[src/rtl/mem_arbiter_pkg.sv]
// -----------------------------------------------------------------------------
// mem_arbiter_pkg
// Shared definitions for the instruction/data memory arbiter:
//   - bus widths (address, data, byte-write-enable)
//   - FSM state encoding and transaction owner encoding
//   - latched bus command struct
//   - is_load() helper (a zero write-enable mask is a read)
// -----------------------------------------------------------------------------
package mem_arbiter_pkg;

    localparam int ADDR_W = 32;
    localparam int DATA_W = 32;
    localparam int WEN_W  = 4;

    typedef enum logic [1:0] {
        ST_IDLE = 2'd0,   // free to grant
        ST_REQ  = 2'd1,   // bus_req high, waiting for bus_addr_ok
        ST_WAIT = 2'd2    // address accepted, waiting for bus_data_ok
    } arb_state_t;

    typedef enum logic {
        OWN_INST = 1'b0,
        OWN_DATA = 1'b1
    } owner_t;

    typedef struct packed {
        logic [WEN_W-1:0]  wen;
        logic [ADDR_W-1:0] addr;
        logic [DATA_W-1:0] wdata;
    } bus_cmd_t;

    function automatic logic is_load(input logic [WEN_W-1:0] wen);
        return (wen == '0);
    endfunction

endpackage

[src/rtl/mem_arbiter_if.sv]
// -----------------------------------------------------------------------------
// mem_arbiter_if
// Bundles every non-clock signal of the arbiter:
//   fetch port   : iram_en, iram_addr -> iram_rdata, iram_stallreq
//   memory port  : dram_en, dram_wen, dram_addr, dram_wdata -> dram_rdata,
//                  dram_stallreq
//   pipeline ctl : pipe_stall, flush
//   shared bus   : bus_req, bus_wen, bus_addr, bus_wdata -> bus_addr_ok,
//                  bus_data_ok, bus_rdata
// modport master : arbiter view (drives stallreq/rdata and the bus request)
// modport slave  : pipeline + memory view (the opposite directions)
// -----------------------------------------------------------------------------
interface mem_arbiter_if;
    import mem_arbiter_pkg::*;

    logic              iram_en;
    logic [ADDR_W-1:0] iram_addr;
    logic [DATA_W-1:0] iram_rdata;
    logic              iram_stallreq;

    logic              dram_en;
    logic [WEN_W-1:0]  dram_wen;
    logic [ADDR_W-1:0] dram_addr;
    logic [DATA_W-1:0] dram_wdata;
    logic [DATA_W-1:0] dram_rdata;
    logic              dram_stallreq;

    logic              pipe_stall;
    logic              flush;

    logic              bus_req;
    logic [WEN_W-1:0]  bus_wen;
    logic [ADDR_W-1:0] bus_addr;
    logic [DATA_W-1:0] bus_wdata;
    logic              bus_addr_ok;
    logic              bus_data_ok;
    logic [DATA_W-1:0] bus_rdata;

    modport master (
        input  iram_en, iram_addr,
        output iram_rdata, iram_stallreq,
        input  dram_en, dram_wen, dram_addr, dram_wdata,
        output dram_rdata, dram_stallreq,
        input  pipe_stall, flush,
        output bus_req, bus_wen, bus_addr, bus_wdata,
        input  bus_addr_ok, bus_data_ok, bus_rdata
    );

    modport slave (
        output iram_en, iram_addr,
        input  iram_rdata, iram_stallreq,
        output dram_en, dram_wen, dram_addr, dram_wdata,
        input  dram_rdata, dram_stallreq,
        output pipe_stall, flush,
        input  bus_req, bus_wen, bus_addr, bus_wdata,
        output bus_addr_ok, bus_data_ok, bus_rdata
    );

endinterface

[src/rtl/mem_arbiter.sv]
// -----------------------------------------------------------------------------
// mem_arbiter
// Shares one memory bus between the fetch stage (iram) and the memory stage
// (dram). One transaction in flight at a time: IDLE grants, REQ holds bus_req
// until bus_addr_ok, WAIT waits for bus_data_ok. Results land in per-port
// buffers with a hold flag meaning "this pipeline slot already has its data".
//
// Parameters
//   DATA_FIRST : 1 = data port wins a simultaneous request, 0 = fetch wins
// Ports
//   clk : clock, rising edge
//   rst : asynchronous active-high reset
//   io  : mem_arbiter_if.master (requesters, pipeline control, shared bus)
// -----------------------------------------------------------------------------
module mem_arbiter
    import mem_arbiter_pkg::*;
#(
    parameter bit DATA_FIRST = 1'b1
) (
    input  logic          clk,
    input  logic          rst,
    mem_arbiter_if.master io
);

    arb_state_t        state;
    owner_t            owner;
    logic              hold_i, hold_d;
    logic              discard;
    logic [DATA_W-1:0] ibuf, dbuf;
    logic              bus_req_r;
    bus_cmd_t          cmd;

    logic pend_i, pend_d;
    logic grant_i, grant_d;
    logic done, keep;

    always_comb begin
        pend_i  = io.iram_en && !hold_i;
        pend_d  = io.dram_en && !hold_d;
        // A flushed fetch is never granted, so under flush the data port
        // wins regardless of priority.
        grant_d = pend_d && (DATA_FIRST || !pend_i || io.flush);
        grant_i = pend_i && !io.flush && !grant_d;
        done    = ((state == ST_REQ) && io.bus_addr_ok && io.bus_data_ok) ||
                  ((state == ST_WAIT) && io.bus_data_ok);
        // A flush on the completing edge kills the result just like a
        // flush seen earlier in the transaction.
        keep    = done && !discard && !io.flush;
    end

    always_ff @(posedge clk or posedge rst) begin
        if (rst) begin
            state     <= ST_IDLE;
            owner     <= OWN_INST;
            hold_i    <= 1'b0;
            hold_d    <= 1'b0;
            discard   <= 1'b0;
            ibuf      <= '0;
            dbuf      <= '0;
            bus_req_r <= 1'b0;
            cmd       <= '0;
        end else begin
            // Pipeline advanced or flushed: buffered results belong to the
            // old slot. A completion below overrides this on the same edge.
            if (!io.pipe_stall || io.flush) begin
                hold_i <= 1'b0;
                hold_d <= 1'b0;
            end

            case (state)
                ST_IDLE: begin
                    if (grant_d) begin
                        owner     <= OWN_DATA;
                        bus_req_r <= 1'b1;
                        cmd.wen   <= io.dram_wen;
                        cmd.addr  <= io.dram_addr;
                        cmd.wdata <= io.dram_wdata;
                        state     <= ST_REQ;
                    end else if (grant_i) begin
                        owner     <= OWN_INST;
                        bus_req_r <= 1'b1;
                        cmd.wen   <= '0;
                        cmd.addr  <= io.iram_addr;
                        cmd.wdata <= '0;
                        state     <= ST_REQ;
                    end
                end
                ST_REQ: begin
                    if (io.bus_addr_ok) begin
                        bus_req_r <= 1'b0;
                        state     <= io.bus_data_ok ? ST_IDLE : ST_WAIT;
                    end
                end
                ST_WAIT: begin
                    if (io.bus_data_ok)
                        state <= ST_IDLE;
                end
                default: begin
                    bus_req_r <= 1'b0;
                    state     <= ST_IDLE;
                end
            endcase

            if (done) begin
                discard <= 1'b0;
                if (keep) begin
                    if (owner == OWN_INST) begin
                        hold_i <= 1'b1;
                        ibuf   <= io.bus_rdata;
                    end else begin
                        hold_d <= 1'b1;
                        if (is_load(cmd.wen))
                            dbuf <= io.bus_rdata;
                    end
                end
            end else if (io.flush && (state != ST_IDLE)) begin
                discard <= 1'b1;
            end
        end
    end

    assign io.iram_rdata    = ibuf;
    assign io.dram_rdata    = dbuf;
    assign io.iram_stallreq = pend_i;
    assign io.dram_stallreq = pend_d;
    assign io.bus_req       = bus_req_r;
    assign io.bus_wen       = cmd.wen;
    assign io.bus_addr      = cmd.addr;
    assign io.bus_wdata     = cmd.wdata;

endmodule

[src/flat_wrapper.sv]
// flat-port wrapper written by rule: the top's interface ports become plain ports
module mem_arbiter_flat import mem_arbiter_pkg::*;
#(
    parameter bit DATA_FIRST = 1'b1
)
  (clk, rst, io_iram_en, io_iram_addr, io_iram_rdata, io_iram_stallreq, io_dram_en, io_dram_wen, io_dram_addr, io_dram_wdata, io_dram_rdata, io_dram_stallreq, io_pipe_stall, io_flush, io_bus_req, io_bus_wen, io_bus_addr, io_bus_wdata, io_bus_addr_ok, io_bus_data_ok, io_bus_rdata);
  mem_arbiter_if io_i ();
  input  logic clk;
  input  logic rst;
  input wire logic [$bits(io_i.iram_en)-1:0] io_iram_en;
  input wire logic [$bits(io_i.iram_addr)-1:0] io_iram_addr;
  output wire logic [$bits(io_i.iram_rdata)-1:0] io_iram_rdata;
  output wire logic [$bits(io_i.iram_stallreq)-1:0] io_iram_stallreq;
  input wire logic [$bits(io_i.dram_en)-1:0] io_dram_en;
  input wire logic [$bits(io_i.dram_wen)-1:0] io_dram_wen;
  input wire logic [$bits(io_i.dram_addr)-1:0] io_dram_addr;
  input wire logic [$bits(io_i.dram_wdata)-1:0] io_dram_wdata;
  output wire logic [$bits(io_i.dram_rdata)-1:0] io_dram_rdata;
  output wire logic [$bits(io_i.dram_stallreq)-1:0] io_dram_stallreq;
  input wire logic [$bits(io_i.pipe_stall)-1:0] io_pipe_stall;
  input wire logic [$bits(io_i.flush)-1:0] io_flush;
  output wire logic [$bits(io_i.bus_req)-1:0] io_bus_req;
  output wire logic [$bits(io_i.bus_wen)-1:0] io_bus_wen;
  output wire logic [$bits(io_i.bus_addr)-1:0] io_bus_addr;
  output wire logic [$bits(io_i.bus_wdata)-1:0] io_bus_wdata;
  input wire logic [$bits(io_i.bus_addr_ok)-1:0] io_bus_addr_ok;
  input wire logic [$bits(io_i.bus_data_ok)-1:0] io_bus_data_ok;
  input wire logic [$bits(io_i.bus_rdata)-1:0] io_bus_rdata;
  assign io_i.iram_en = io_iram_en;
  assign io_i.iram_addr = io_iram_addr;
  assign io_iram_rdata = io_i.iram_rdata;
  assign io_iram_stallreq = io_i.iram_stallreq;
  assign io_i.dram_en = io_dram_en;
  assign io_i.dram_wen = io_dram_wen;
  assign io_i.dram_addr = io_dram_addr;
  assign io_i.dram_wdata = io_dram_wdata;
  assign io_dram_rdata = io_i.dram_rdata;
  assign io_dram_stallreq = io_i.dram_stallreq;
  assign io_i.pipe_stall = io_pipe_stall;
  assign io_i.flush = io_flush;
  assign io_bus_req = io_i.bus_req;
  assign io_bus_wen = io_i.bus_wen;
  assign io_bus_addr = io_i.bus_addr;
  assign io_bus_wdata = io_i.bus_wdata;
  assign io_i.bus_addr_ok = io_bus_addr_ok;
  assign io_i.bus_data_ok = io_bus_data_ok;
  assign io_i.bus_rdata = io_bus_rdata;
  mem_arbiter #(.DATA_FIRST(DATA_FIRST)) u_core (.clk(clk), .rst(rst), .io(io_i));
endmodule
[config.mk]
export PLATFORM = ihp-sg13g2
export DESIGN_NAME = mem_arbiter_flat
export DESIGN_NICKNAME = d
export VERILOG_FILES = /design/src/rtl/mem_arbiter_pkg.sv /design/src/rtl/mem_arbiter_if.sv /design/src/rtl/mem_arbiter.sv /design/src/flat_wrapper.sv
export SDC_FILE = /design/constraint.sdc
export NUM_CORES = 1
export LEC_CHECK = 0
export ABC_AREA = 0
export BUFFER_PORTS_ARGS = -buffer_cell sg13g2_buf_2
export CORE_AREA = 18 18 184 146
export DETAILED_ROUTE_END_ITERATION = 7
export DIE_AREA = 0 0 202 164
export PLACE_DENSITY_LB_ADDON = 0.15
export SLEW_MARGIN = 40
export SYNTH_ARGS = -nofsm -noshare
export SYNTH_HDL_FRONTEND = slang
export SYNTH_SLANG_ARGS = --single-unit
[constraint.sdc]
create_clock -name clk -period 10.5 [get_ports clk]
set_clock_uncertainty 0.15 [all_clocks]
set_input_delay 2.1 -clock clk [delete_from_list [all_inputs] [get_ports clk]]
set_output_delay 2.1 -clock clk [all_outputs]
set_load 0.01 [all_outputs]
==> reports/results.txt, run 1 <==
The kind of cell with the highest combined delay along the critical path is simple AND/OR/NAND/NOR gates. STA classifies the critical path endpoint as a primary output. The average wire per cell in the routed design is 30.8 microns, and the number of DRC violations after detailed routing is 0.

The run finished, with violations left. The clock latency reported for the late side of the worst-skew pair was 370 ps; the maximum number of pins on one net before global-route repair was 17. In this run the critical register-to-register path is captured at u_core.io.dram_rdata[29]$_DFFE_PP0P_. Sum of buffers and inverters on the critical path: 2. The H-tree was split into 5 levels. The final reports fail on max-fanout violations. Number of hold-slack violations in the final timing report: 0.

The tools report the kind of launch point of the worst setup path as a primary input. Setup repair after global routing left no endpoint under its margin. The number of antenna diodes in the final layout is 0. For the post-synthesis instance area, the log shows 10,700 sq um. Headroom to the max-slew limit: 0.857. The signal on the critical path passes through buf_2 > nor2b_2 > buf_2.

For the setup total negative slack, the log shows 0 ps. The number of cells on the worst hold path was 2; the row count was 33. TritonCTS built the clock tree.

The detailed-route wire length is 24.5 mm. Routability-driven placement finished with a final weighted congestion of 0.603. The logs give 0 for the post-CTS setup repair buffer count and 8250 ps for the required time of the worst setup path. The leading cell type in the layout, fill and taps excluded was buf_2. The die width came out at 202 microns. The tools report the via count of the first global-routing pass as 4,955.

The library cells used most frequently in the layout, excluding fill and tap cells, are buf_2 (274), dfrbpq_1 (139), mux2_1 (129), inv_1 (52), buf_1 (48). For the count of warnings emitted by yosys, the log shows 1. For this run, the top clock speed supported by timing is 0.209 GHz.

The post-route clock period utilization was 0.455. Counting stages on the worst path, the most repeated cell is buf_2. For the pin with the worst max-slew slack, the measured transition is 358 ps.

The run gives 0 as the initial antenna violation count. The logs give 0.0981 for the total global routing track utilization and 576 for the net count of the mapped netlist. After clock tree synthesis, the clock-pin slew on the worst setup and hold paths is 30 ps. Once layout is done, the placed cells without fillers occupy 14,600 sq um. The synthesized netlist contains 21 unique library cells. The tools report the hold path startpoint as u_core.hold_i$_DFF_PP0_. The final setup violation count is 0.

CTS placed an instance of buf_8 at the clock tree root. The average cell area after synthesis is 24.6 sq um. The tools report the number of slew-limit violations in the final report as 0. VDD sags by at most 0.00129 V.

The cell count of the worst reg-to-reg path was 5; the highest net fanout along the worst path was 8. The biggest cell delay along the critical path was 220 ps. Starting utilization of the core area: 0.520. The die covers 33,100 sq um. Buffers inserted to repair hold after CTS numbered 0. For the overall overflow remaining after global route, the log shows 0. The count of antenna-violating nets left after detailed routing was 0.

The critical path start-end classification is in2out. The largest individual stage delay along the critical path comes from the cell nor2b_2. The slack of the worst reg-to-reg path is 8750 ps. STA puts the critical path data arrival time at 2530 ps. The fraction of the yosys area taken by sequential cells is 0.634. Launching point of the worst reg2reg path: u_core.io.bus_wen[0]$_DFFE_PP0P_. In this run the vertical extent of the chip is 164 microns. The first-pass detailed-route iteration total came out at 4.

The tools report the hold path endpoint as u_core.hold_i$_DFF_PP0_. The number of max-fanout violations in the final report is 1, and the first-pass GRT wire length is 36.5 mm. For the layout net count, the log shows 924. The min-delay analysis places its worst path in the category reg2reg.

The via count of the routed design was 4,296. Using the TritonRoute via totals, the vias-per-cell ratio works out to 5.42. Counting I/O delays and the setup requirement, the final critical path takes 4780 ps.

The leakage component of the power is 0.508 uW, and the placed standard-cell area is 13,100 sq um. Deepest clock path buffer count: 3. In this run, synthesis produced a sequential element count of 139. TritonCTS created 49 clock buffers. For the number of DRC violations after detailed-routing iteration 0, the log shows 168.

Synthesis handed over a netlist of 436 instances. For the total core area, the log shows 20,700 sq um. Number of violations of the max-capacitance limit: 0. The number of I/O port buffers was 274.

Compared with the post-synthesis result, the final layout area differs by 36.4%. For this design the top-level I/O count stands at 275. The tree built by TritonCTS fans out to 139 sinks. Dividing total power by cell area gives a power density of 158 nW/um^2. Detailed placement ended at an HPWL of 19.4 mm.

Fraction of final layout cells with drive strength greater than 1: 0.411. During tapcell insertion the tool placed 0 well taps. In this run, post-CTS repair resized a total of 0 instances.
-- cell usage after synthesis --
cell type | number | share of area
buf_16 | 3 | 0.013
nor2_1 | 5 | 0.0034
nand4_1 | 1 | 0.0010
nor2b_2 | 2 | 0.0024
and2_1 | 3 | 0.0025
nand2_1 | 42 | 0.028
inv_1 | 41 | 0.021
o21ai_1 | 39 | 0.033
nor4_1 | 1 | 0.0010
nand2b_1 | 1 | 0.00084
a221oi_1 | 1 | 0.0014
nor2b_1 | 3 | 0.0025
buf_1 | 2 | 0.0014
a21o_1 | 1 | 0.0012
mux2_1 | 129 | 0.22
buf_2 | 7 | 0.0059
nand3_1 | 2 | 0.0017
buf_8 | 10 | 0.022
buf_4 | 3 | 0.0041
mux2_2 | 1 | 0.0019
dfrbpq_1 | 139 | 0.63
-- power by group --
part | internal [uW] | switching, uW | total (uW)
clock | 454 | 192 | 646
combinational | 272 | 227 | 499
sequential | 1080 | 92.0 | 1170
total | 1800 | 511 | 2310
-- cells by family (layout without fill, tap and decap cells) --
| logic type | count (synthesis) | after routing | share of synthesized area |
|---|---|---|---|
| buffers and inverters | 66 | 423 | 0.0667 |
| multiplexers | 130 | 130 | 0.220 |
| AO/OA/AOI/OAI | 41 | 41 | 0.0355 |
| AND/OR/NAND/NOR | 60 | 60 | 0.0438 |
| flip-flops | 139 | 139 | 0.634 |
-- worst reg2reg max path, delay by kind of cell (launching register included) --
kind / cells / stage delay, ps
DFF: 1 / 190
muxes: 1 / 180
buffers and inverters: 2 / 500
and+or+nand+nor: 2 / 600
-- stage by stage --
| stage | utilization | hold WS (ps) | power, uW | std cells | worst slack, ps |
|---|---|---|---|---|---|
| final | 0.709 | 138 | 2310 | 793 | 5720 |
| after detailed placement | 0.633 | 136 | 1680 | 733 | 5690 |
| after global placement | 0.633 | 130 | 1660 | 733 | 5740 |
| after global routing | 0.709 | 155 | 2410 | 793 | 5670 |
| after CTS | 0.709 | 144 | 2330 | 793 | 5690 |
| after floorplan | - | 116 | 1410 | 436 | 5670 |
-- routing by layer --
layer / vias up / wire [microns] / global-route usage
Metal5: - / 0 / 0
Metal4: 0 / 171 / 0
Metal3: 25 / 11500 / 0.165
Metal2: 1988 / 12800 / 0.236
Metal1: 2283 / - / -
-- final cells by class --
class                           count  area, sq um
Sequential cell                   139         6810
Inverter                           41          223
Fill cell                         897         6010
Multi-Input combinational cell    231         3210
Clock inverter                     11         59.9
Clock buffer                       49         1500
Timing Repair Buffer              322         2830
-- state kept, by name, indices dropped and copies added, names as in the netlist --
name and flops:
u_core.owner 1, u_core.discard 1, u_core.hold_d 1, u_core.hold_i 1
u_core.io.bus_addr 32, u_core.io.bus_wdata 32, u_core.io.bus_wen 4, u_core.io.bus_req 1
u_core.io.iram_rdata 32, u_core.state 2, u_core.io.dram_rdata 32
-- worst max-delay path by stage --
stage	start	to	slack, ps	cells past startpoint
2_1_floorplan	rst	u_core.discard$_DFFE_PP0P_	5670	1
3_3_place_gp	io_dram_en	io_dram_stallreq	5740	3
3_5_place_dp	io_dram_en	io_dram_stallreq	5690	3
4_1_cts	io_dram_en	io_dram_stallreq	5690	3
5_1_grt	io_dram_en	io_dram_stallreq	5670	3
6_report	io_dram_en	io_dram_stallreq	5720	3
Power figures use the tool's default switching activity.
==> run 2, diff against run 1 <==
ABC_AREA = 1   (was 0)
CORE_AREA = 18 18 201 158   (was 18 18 184 146)
DIE_AREA = 0 0 219 176   (was 0 0 202 164)
clock period = 4.03 ns   (was 10.5 ns; I/O delays follow)
==> run 2 against run 1 <==
- critical path type unchanged
- largest cell class unchanged
- die area is 16% higher
- combinational power is 140% higher
- critical path depth is 1 higher
- clock power grew to 2.6 times the previous value
- the flow still finishes with violations (max-fanout violations)
==> reports/results.txt, run 2 <==
By count the netlist is led by dfrbpq_1 (139), nand2_1 (136), o21ai_1 (104), inv_1 (76), nand3_1 (36). The starting utilization of the core area was 0.446 (-0.0739). The slew at the pin closest to its max-slew limit came out at 285 ps (-72.9 ps). STA classifies the critical path startpoint as a primary input.

The run gives 5 (unchanged) as the H-tree depth reported by CTS. The number of cells on the worst hold path is 2 (unchanged). The die width came out at 219 microns (+8.4%). The required time of the worst setup path was 3070 ps (-5180 ps); the setup total negative slack was 0 ps (unchanged). The worst hold path begins at u_core.io.dram_rdata[21]$_DFFE_PP0P_. The dominant register cell in the synthesized netlist was dfrbpq_1. The flow ran to the end, but the final reports show violations. In this run the top signal layer used is Metal4. The checks that failed: max-fanout violations.

The logs give 41.5 mm (+14%) for the first-pass GRT wire length and 0 (unchanged) for the overall overflow remaining after global route. The tree is rooted in a buf_8. By area the synthesized netlist is led by dfrbpq_1 (62%), nand2_1 (8.9%), o21ai_1 (8.5%). The clock transition at the register clock pins on the worst setup and hold paths after CTS is 20 ps (about the same). Most frequent cell after synthesis: dfrbpq_1. The placed standard-cell area was 13,500 sq um (+3.2%). For the post-CTS setup repair buffer count, the log shows 0 (unchanged). The maximum number of pins on one net before global-route repair is 17 (unchanged). The tools report the first-pass detailed-route iteration total as 4 (unchanged). In the layout the commonest cells are buf_2 (274), dfrbpq_1 (139), nand2_1 (136), o21ai_1 (104), inv_1 (87). STA classifies the critical path endpoint as a primary output. Via count of the routed design: 5,495 (+28%). The run gives 20 (-4.8%) as the unique cell type count in the Yosys netlist. The library cell occupying the most area in the post-synthesis netlist is dfrbpq_1. Placer's final routability congestion estimate: 0.584 (-3.2%). The post-route clock period utilization came out at 0.518.

The fraction of synthesized cell area taken by the top area cell type came out at 0.615 (-0.0189). The deepest clock path buffer count is 3 (unchanged), and the row count is 36 (+9.1%). The total global routing track utilization came out at 0.0948 (-0.00333).

The cell count of the worst reg-to-reg path is 9 (+4). The number of flip-flops and latches in the synthesized netlist was 139 (unchanged). For the number of violations of the max-capacitance limit, the log shows 0 (unchanged).

Leaving out fill and tap cells, the most frequent cell in the layout is buf_2. Post-synthesis instance area: 11,100 sq um (+3.1%). The critical path startpoint was io_dram_en. For the detailed-route wire length, the log shows 27.6 mm (+13%). The mean number of vias per cell is 5.42 (+0.13%).

The count of antenna-violating nets left after detailed routing is 0 (unchanged), and the total routed wire length on the Metal2 layer is 14.8 mm (+16%). The biggest cell delay along the critical path came out at 100 ps (-120 ps). The final setup violation count is 0 (unchanged), and the number of slew-limit violations in the final report is 0 (unchanged). Walking the worst path, the cells encountered are buf_2 > nand2b_1 > inv_1 > buf_2. After layout, the minimum clock period comes to 2090 ps. The clock latency reported for the late side of the worst-skew pair was 370 ps (about the same). Average cell area after synthesis: 17.1 sq um (-30%). TritonCTS built the clock tree. The run gives 0.00446 V (+250%) as the worst vdd rail ir drop. The tools report the hold path endpoint as u_core.io.dram_rdata[21]$_DFFE_PP0P_. The number of buffers added by the clock tree synthesis step was 49 (unchanged); the initial antenna violation count was 0 (unchanged). Number of tap cells inserted: 0 (unchanged). In this run the worst hold path is classified as reg2reg. In this run the critical register-to-register path is captured at u_core.io.bus_addr[17]$_DFFE_PP0P_.

Post-cts hold buffer count: 0 (unchanged). Setup repair after global routing left no endpoint under its margin. The data arrival time at the worst-slack endpoint was 1130 ps (-1400 ps); the number of diodes added for antenna fixing was 0 (unchanged). Number of hold-slack violations in the final timing report: 0 (unchanged). The logs give 139 (unchanged) for the clock sink total and 0.886 (+0.0291) for the headroom to the max-slew limit.

Fraction of final layout cells with drive strength greater than 1: 0.323 (-0.0883). The number of top-level pins was 275 (unchanged); the number of I/O port buffers was 274 (unchanged). The number of DRC violations after detailed routing came out at 0 (unchanged). Count of cells resized by post-cts repair: 0 (unchanged). Highest net fanout along the worst path: 3 (-5). The fraction of the yosys area taken by sequential cells was 0.615 (-0.0189). Most numerous cell on the critical path: buf_2. For the leakage component of the power, the log shows 0.717 uW (+41%). The layout overhead on the synthesized area is 36.1%, and the total core area is 24,800 sq um (+20%).

Slowest stage cell on the critical path: buf_2. The post-layout instance area was 15,100 sq um (+2.8%). The critical path in this run is classified as in2out. The power density over cell area was 384 nW/um^2 (+140%); the floorplan die area was 38,500 sq um (+16%). The count of warnings emitted by yosys was 1 (unchanged). The estimated wirelength of the detail-placed design came out at 22.8 mm (+17%). The layout net count is 1,144 (+24%). Slack of the worst reg-to-reg path: 2210 ps (-6540 ps). The tools report the number of max-fanout violations in the final report as 1 (unchanged). The tools report the length of routed Metal4 wiring as 284 microns (+66%). The vertical die dimension is 176 microns (+7.3%). The highest attainable clock frequency was 0.479 GHz. The startpoint identified for the worst register-to-register timing path is u_core.state[0]$_DFFE_PP0P_. The post-synthesis cell count was 646 (+48%); the amount of wire on Metal3 after detailed routing was 12.5 mm (+9.1%). The logs give 786 (+36%) for the net count of the mapped netlist and 5,908 (+19%) for the via count of the first global-routing pass. Average wire per cell in the routed design: 27.3 microns (-12%). For the number of DRC violations after detailed-routing iteration 0, the log shows 196 (+17%).
==> run 2: where the power goes <==
part,total [uW],internal [uW],switching (uW)
registers,2890,2680,213
clock network,1680,1180,494
logic,1210,526,684
==> run 2: metrics by stage <==
| step | utilization | worst slack [ps] | cells | hold WS (ps) | power (uW) |
|---|---|---|---|---|---|
| after floorplan | - | 494 | 646 | 116 | 3460 |
| final | 0.607 | 1940 | 1013 | 137 | 5780 |
| after global placement | 0.544 | 1650 | 953 | 127 | 4100 |
| after detailed placement | 0.544 | 1630 | 953 | 130 | 4140 |
| after CTS | 0.607 | 1950 | 1013 | 139 | 5830 |
| after global routing | 0.607 | 1880 | 1013 | 148 | 6060 |
==> run 2: layout make-up <==
cell class,count,area (sq um)
inverters,78,432
clock inverters,11,59.9
fillers,1342,9760
flip-flops and latches,139,6810
clock buffers,49,1500
repair buffers,348,3020
multi-input cells,388,3230
==> run 2: logic make-up after synthesis <==
group,after synthesis,synth area share
buffers and inverters,119,0.0928
and+or+nand+nor,246,0.174
AOI/OAI and AO/OA,142,0.118
DFF,139,0.615
==> run 2: how the worst max path moves through the flow <==
stage               cells after the start  slack (ps)                                 end
floorplan                               1         490          u_core.discard$_DFFE_PP0P_
global placement                       10        1650  u_core.io.bus_addr[13]$_DFFE_PP0P_
detailed placement                     10        1630  u_core.io.bus_addr[17]$_DFFE_PP0P_
CTS                                     4        1950                    io_dram_stallreq
global route                           10        1880  u_core.io.bus_addr[17]$_DFFE_PP0P_
finish                                  4        1940                    io_dram_stallreq
==> run 2: critical path: cells and delay by family <==
| family | cells | cell delay [ps] |
|---|---|---|
| AND/OR/NAND/NOR | 1 | 80 |
| buffers and inverters | 3 | 240 |
==> run 2: per-layer routing <==
layer   up-vias  GRT usage
Metal3       58      0.155
Metal1     2888          -
Metal5        -          0
Metal4        0    0.00115
Metal2     2549      0.231
==> run 3, diff against run 2 <==
ABC_AREA = 0   (was 1)
CORE_AREA = 18 18 200 158   (was 18 18 201 158)
DIE_AREA = 0 0 218 176   (was 0 0 219 176)
clock period = 1.7 ns   (was 4.03 ns; I/O delays follow)
==> run 3 against run 2 <==
- the flow still finishes with violations (max-fanout violations)
- sequential power grew 150%
- final area increased by 5.8%
- first-iteration DRC count is 34% lower
- combinational power rose to 2.7 times the previous value
- flip-flop and latch count unchanged
- non-clock buffer count up 58
==> reports/results.txt, run 3 (synthesis gave the netlist of run 1 again) <==
The run gives 36 (unchanged) as the row count. The post-route clock period utilization was 0.918. The tools report the leakage component of the power as 0.703 uW (-1.9%).

Classification of the worst-slack hold path: in2reg. The run gives 0 (unchanged) as the number of hold-slack violations in the final timing report. Headroom to the max-slew limit: 0.904 (+0.0178).

The power density over cell area works out to 905 nW/um^2 (+140%). The layout net count is 1,008 (-12%), and the final period demand of the worst path is 1560 ps. The clock transition at the register clock pins on the worst setup and hold paths after CTS is 20 ps (about the same), and the share of power burned in registers is 0.501 (about the same). Compared with the post-synthesis result, the final layout area differs by 48.4%. The tools report the required time of the worst setup path as 1210 ps (-1860 ps).

The starting utilization of the core area was 0.435 (-0.0110); the overall overflow remaining after global route was 0 (unchanged). The count of antenna-violating nets left after detailed routing was 0 (unchanged). The slew at the pin closest to its max-slew limit is 240 ps (-44.6 ps), and the number of violations of the max-capacitance limit is 0 (unchanged). The library cell used most frequently in the layout, excluding fill and tap cells, is buf_2.

The die width was 218 microns (-0.46%); the vertical die dimension was 176 microns (unchanged). The via count of the routed design was 4,579 (-17%). The mean number of vias per cell came out at 5.22 (-3.7%). In this run the most critical hold path is launched from io_dram_wdata[0]. The highest net fanout along the worst path works out to 7 (+4). The floorplan die area was 38,400 sq um (-0.46%). The tools report the root buffer cell as buf_8. The logs give 139 ps (-1800 ps) for the worst setup slack after layout and 25.9 mm (-6.3%) for the detailed-route wire length.

The run gives 757 (-21%) as the number of placed instances, taps included. For the setup total negative slack, the log shows 0 ps (unchanged). Combinational power share: 0.224 (+0.015).

For the number of buffers added by the clock tree synthesis step, the log shows 49 (unchanged). The logs give 24,700 sq um (-0.53%) for the total core area and 3160 uW (+130%) for the total net switching power. The post-layout instance area is 15,900 sq um (+5.8%). Initial antenna violation count: 0 (unchanged). The number of max-fanout violations in the final report was 1 (unchanged). The final setup violation count came out at 0 (unchanged). Leaving out fill and tap cells, the most frequent cells in the layout are buf_2 (285), dfrbpq_1 (139), mux2_1 (129), dlygate4sd3_1 (58), buf_1 (53). Setup repair after global routing left no endpoint under its margin.

The via count of the first global-routing pass was 5,208 (-12%). Placed standard-cell area: 13,400 sq um (-0.66%). The portion of total power attributed to the clock network is 0.275 (-0.015), and the H-tree depth reported by CTS is 5 (unchanged). The maximum number of pins on one net before global-route repair was 17 (unchanged); the average wire per cell in the routed design was 29.5 microns (+8.3%).

The slack of the worst reg-to-reg path was 310 ps (-1900 ps); the number of I/O port buffers was 274 (unchanged). The tools report the deepest clock path buffer count as 3 (unchanged). The number of diodes added for antenna fixing is 0 (unchanged).

TritonCTS built the clock tree. The tools report the worst slack at placement as -70.7 ps (-1700 ps). The critical path start-end classification is reg2out. The highest attainable clock frequency is 0.641 GHz, and the number of DRC violations after detailed routing is 0 (unchanged). For the estimated wirelength of the detail-placed design, the log shows 20.2 mm (-11%).

The data arrival time at the worst-slack endpoint was 1070 ps (-60 ps). The run finished, with violations left. The tools report the launching point of the worst reg2reg path as u_core.state[1]$_DFFE_PP0P_.

Number of cells in the finished layout apart from fillers: 877 (-13%). The logs give 129 (-34%) for the number of DRC violations after detailed-routing iteration 0 and 360 ps (about the same) for the clock latency reported for the late side of the worst-skew pair. The fraction of final layout cells with drive strength greater than 1 works out to 0.397 (+0.0740). The worst setup path is launched from a flip-flop.

The tools report the total global routing track utilization as 0.0883 (-0.00647). The run gives 0 (unchanged) as the number of slew-limit violations in the final report. The first-pass detailed-route iteration total was 4 (unchanged). The placer's final routability congestion estimate was 0.590 (+1.0%); the hold slack was 18.4 ps (-118 ps).

The worst setup path is captured at a primary output. The worst vdd rail ir drop is 0.0123 V (+180%). The final reports fail on max-fanout violations. The clock sink total is 139 (unchanged), and the number of tap cells inserted is 0 (unchanged). The tools report the number of top-level pins as 275 (unchanged). The switching power as a share of total power was 0.219 (-0.0215); the first-pass GRT wire length was 37.9 mm (-8.5%).

The critical path startpoint is u_core.hold_d$_DFF_PP0_. The total internal power is 11,300 uW (+160%).
-- run 3: changes by cell type in the layout (fill, tap and decap cells not counted), moves of 30 or more --
cell	change
nand3_1	-34
mux2_1	+129
nand2b_1	-34
o21ai_1	-65
nand2_1	-94
dlygate4sd3_1	+58
a21oi_1	-35
nor2_1	-30
inv_1	-36
-- run 3: worst max-delay path, stage by stage (launching register included) --
cell	delay [ps]
dfrbpq_1	180
nor2b_2	50
buf_1	200
buf_1	170
buf_2	110
-- run 3: timing repair --
action                                 in CTS  in global routing
setup buffers                               0                  2
setup endpoints to repair                   0                  1
hold buffers                               40                 18
endpoints found under the hold margin      43                 30
gates resized for setup                     0                  0
-- run 3: per-stage QoR --
stage	util	total power, uW
2_1_floorplan	-	8690
4_1_cts	0.633	14500
3_3_place_gp	0.543	10400
6_report	0.646	14400
3_5_place_dp	0.543	10400
5_1_grt	0.646	15000
-- run 3: final timing paths --
path	end	cells past startpoint
worst max-delay path	io_dram_stallreq	4
worst min-delay path	u_core.io.bus_wdata[0]$_DFFE_PP0P_	3
worst max register to register	u_core.io.dram_rdata[21]$_DFFE_PP0P_	7
worst min register to register	u_core.io.bus_wdata[15]$_DFFE_PP0P_	2
max in group asynchronous	u_core.io.bus_addr[21]$_DFFE_PP0P_	4
min in group asynchronous	u_core.io.bus_addr[19]$_DFFE_PP0P_	3
-- run 3: layout make-up --
cell class | count | area [sq um]
clock inverters | 11 | 59.9
inverters | 41 | 229
repair buffers | 406 | 4130
clock buffers | 49 | 1500
fillers | 1127 | 8750
multi-input cells | 231 | 3210
flip-flops and latches | 139 | 6810
-- run 3: layer usage --
layer / GRT usage / wire length (microns) / up-vias
Metal4: 0.00256 / 294 / 0
Metal3: 0.145 / 11500 / 32
Metal2: 0.213 / 14100 / 2090
Metal5: 0 / 0 / -
Metal1: - / - / 2457
-- run 3: power by group through the flow --
stage / clock [uW] / sequential, uW / combinational, uW
2_1_floorplan: 0 / 7420 / 1260
3_3_place_gp: 0 / 7230 / 3150
3_5_place_dp: 0 / 7250 / 3190
4_1_cts: 4000 / 7240 / 3250
5_1_grt: 4170 / 7360 / 3490
6_report: 3970 / 7220 / 3230
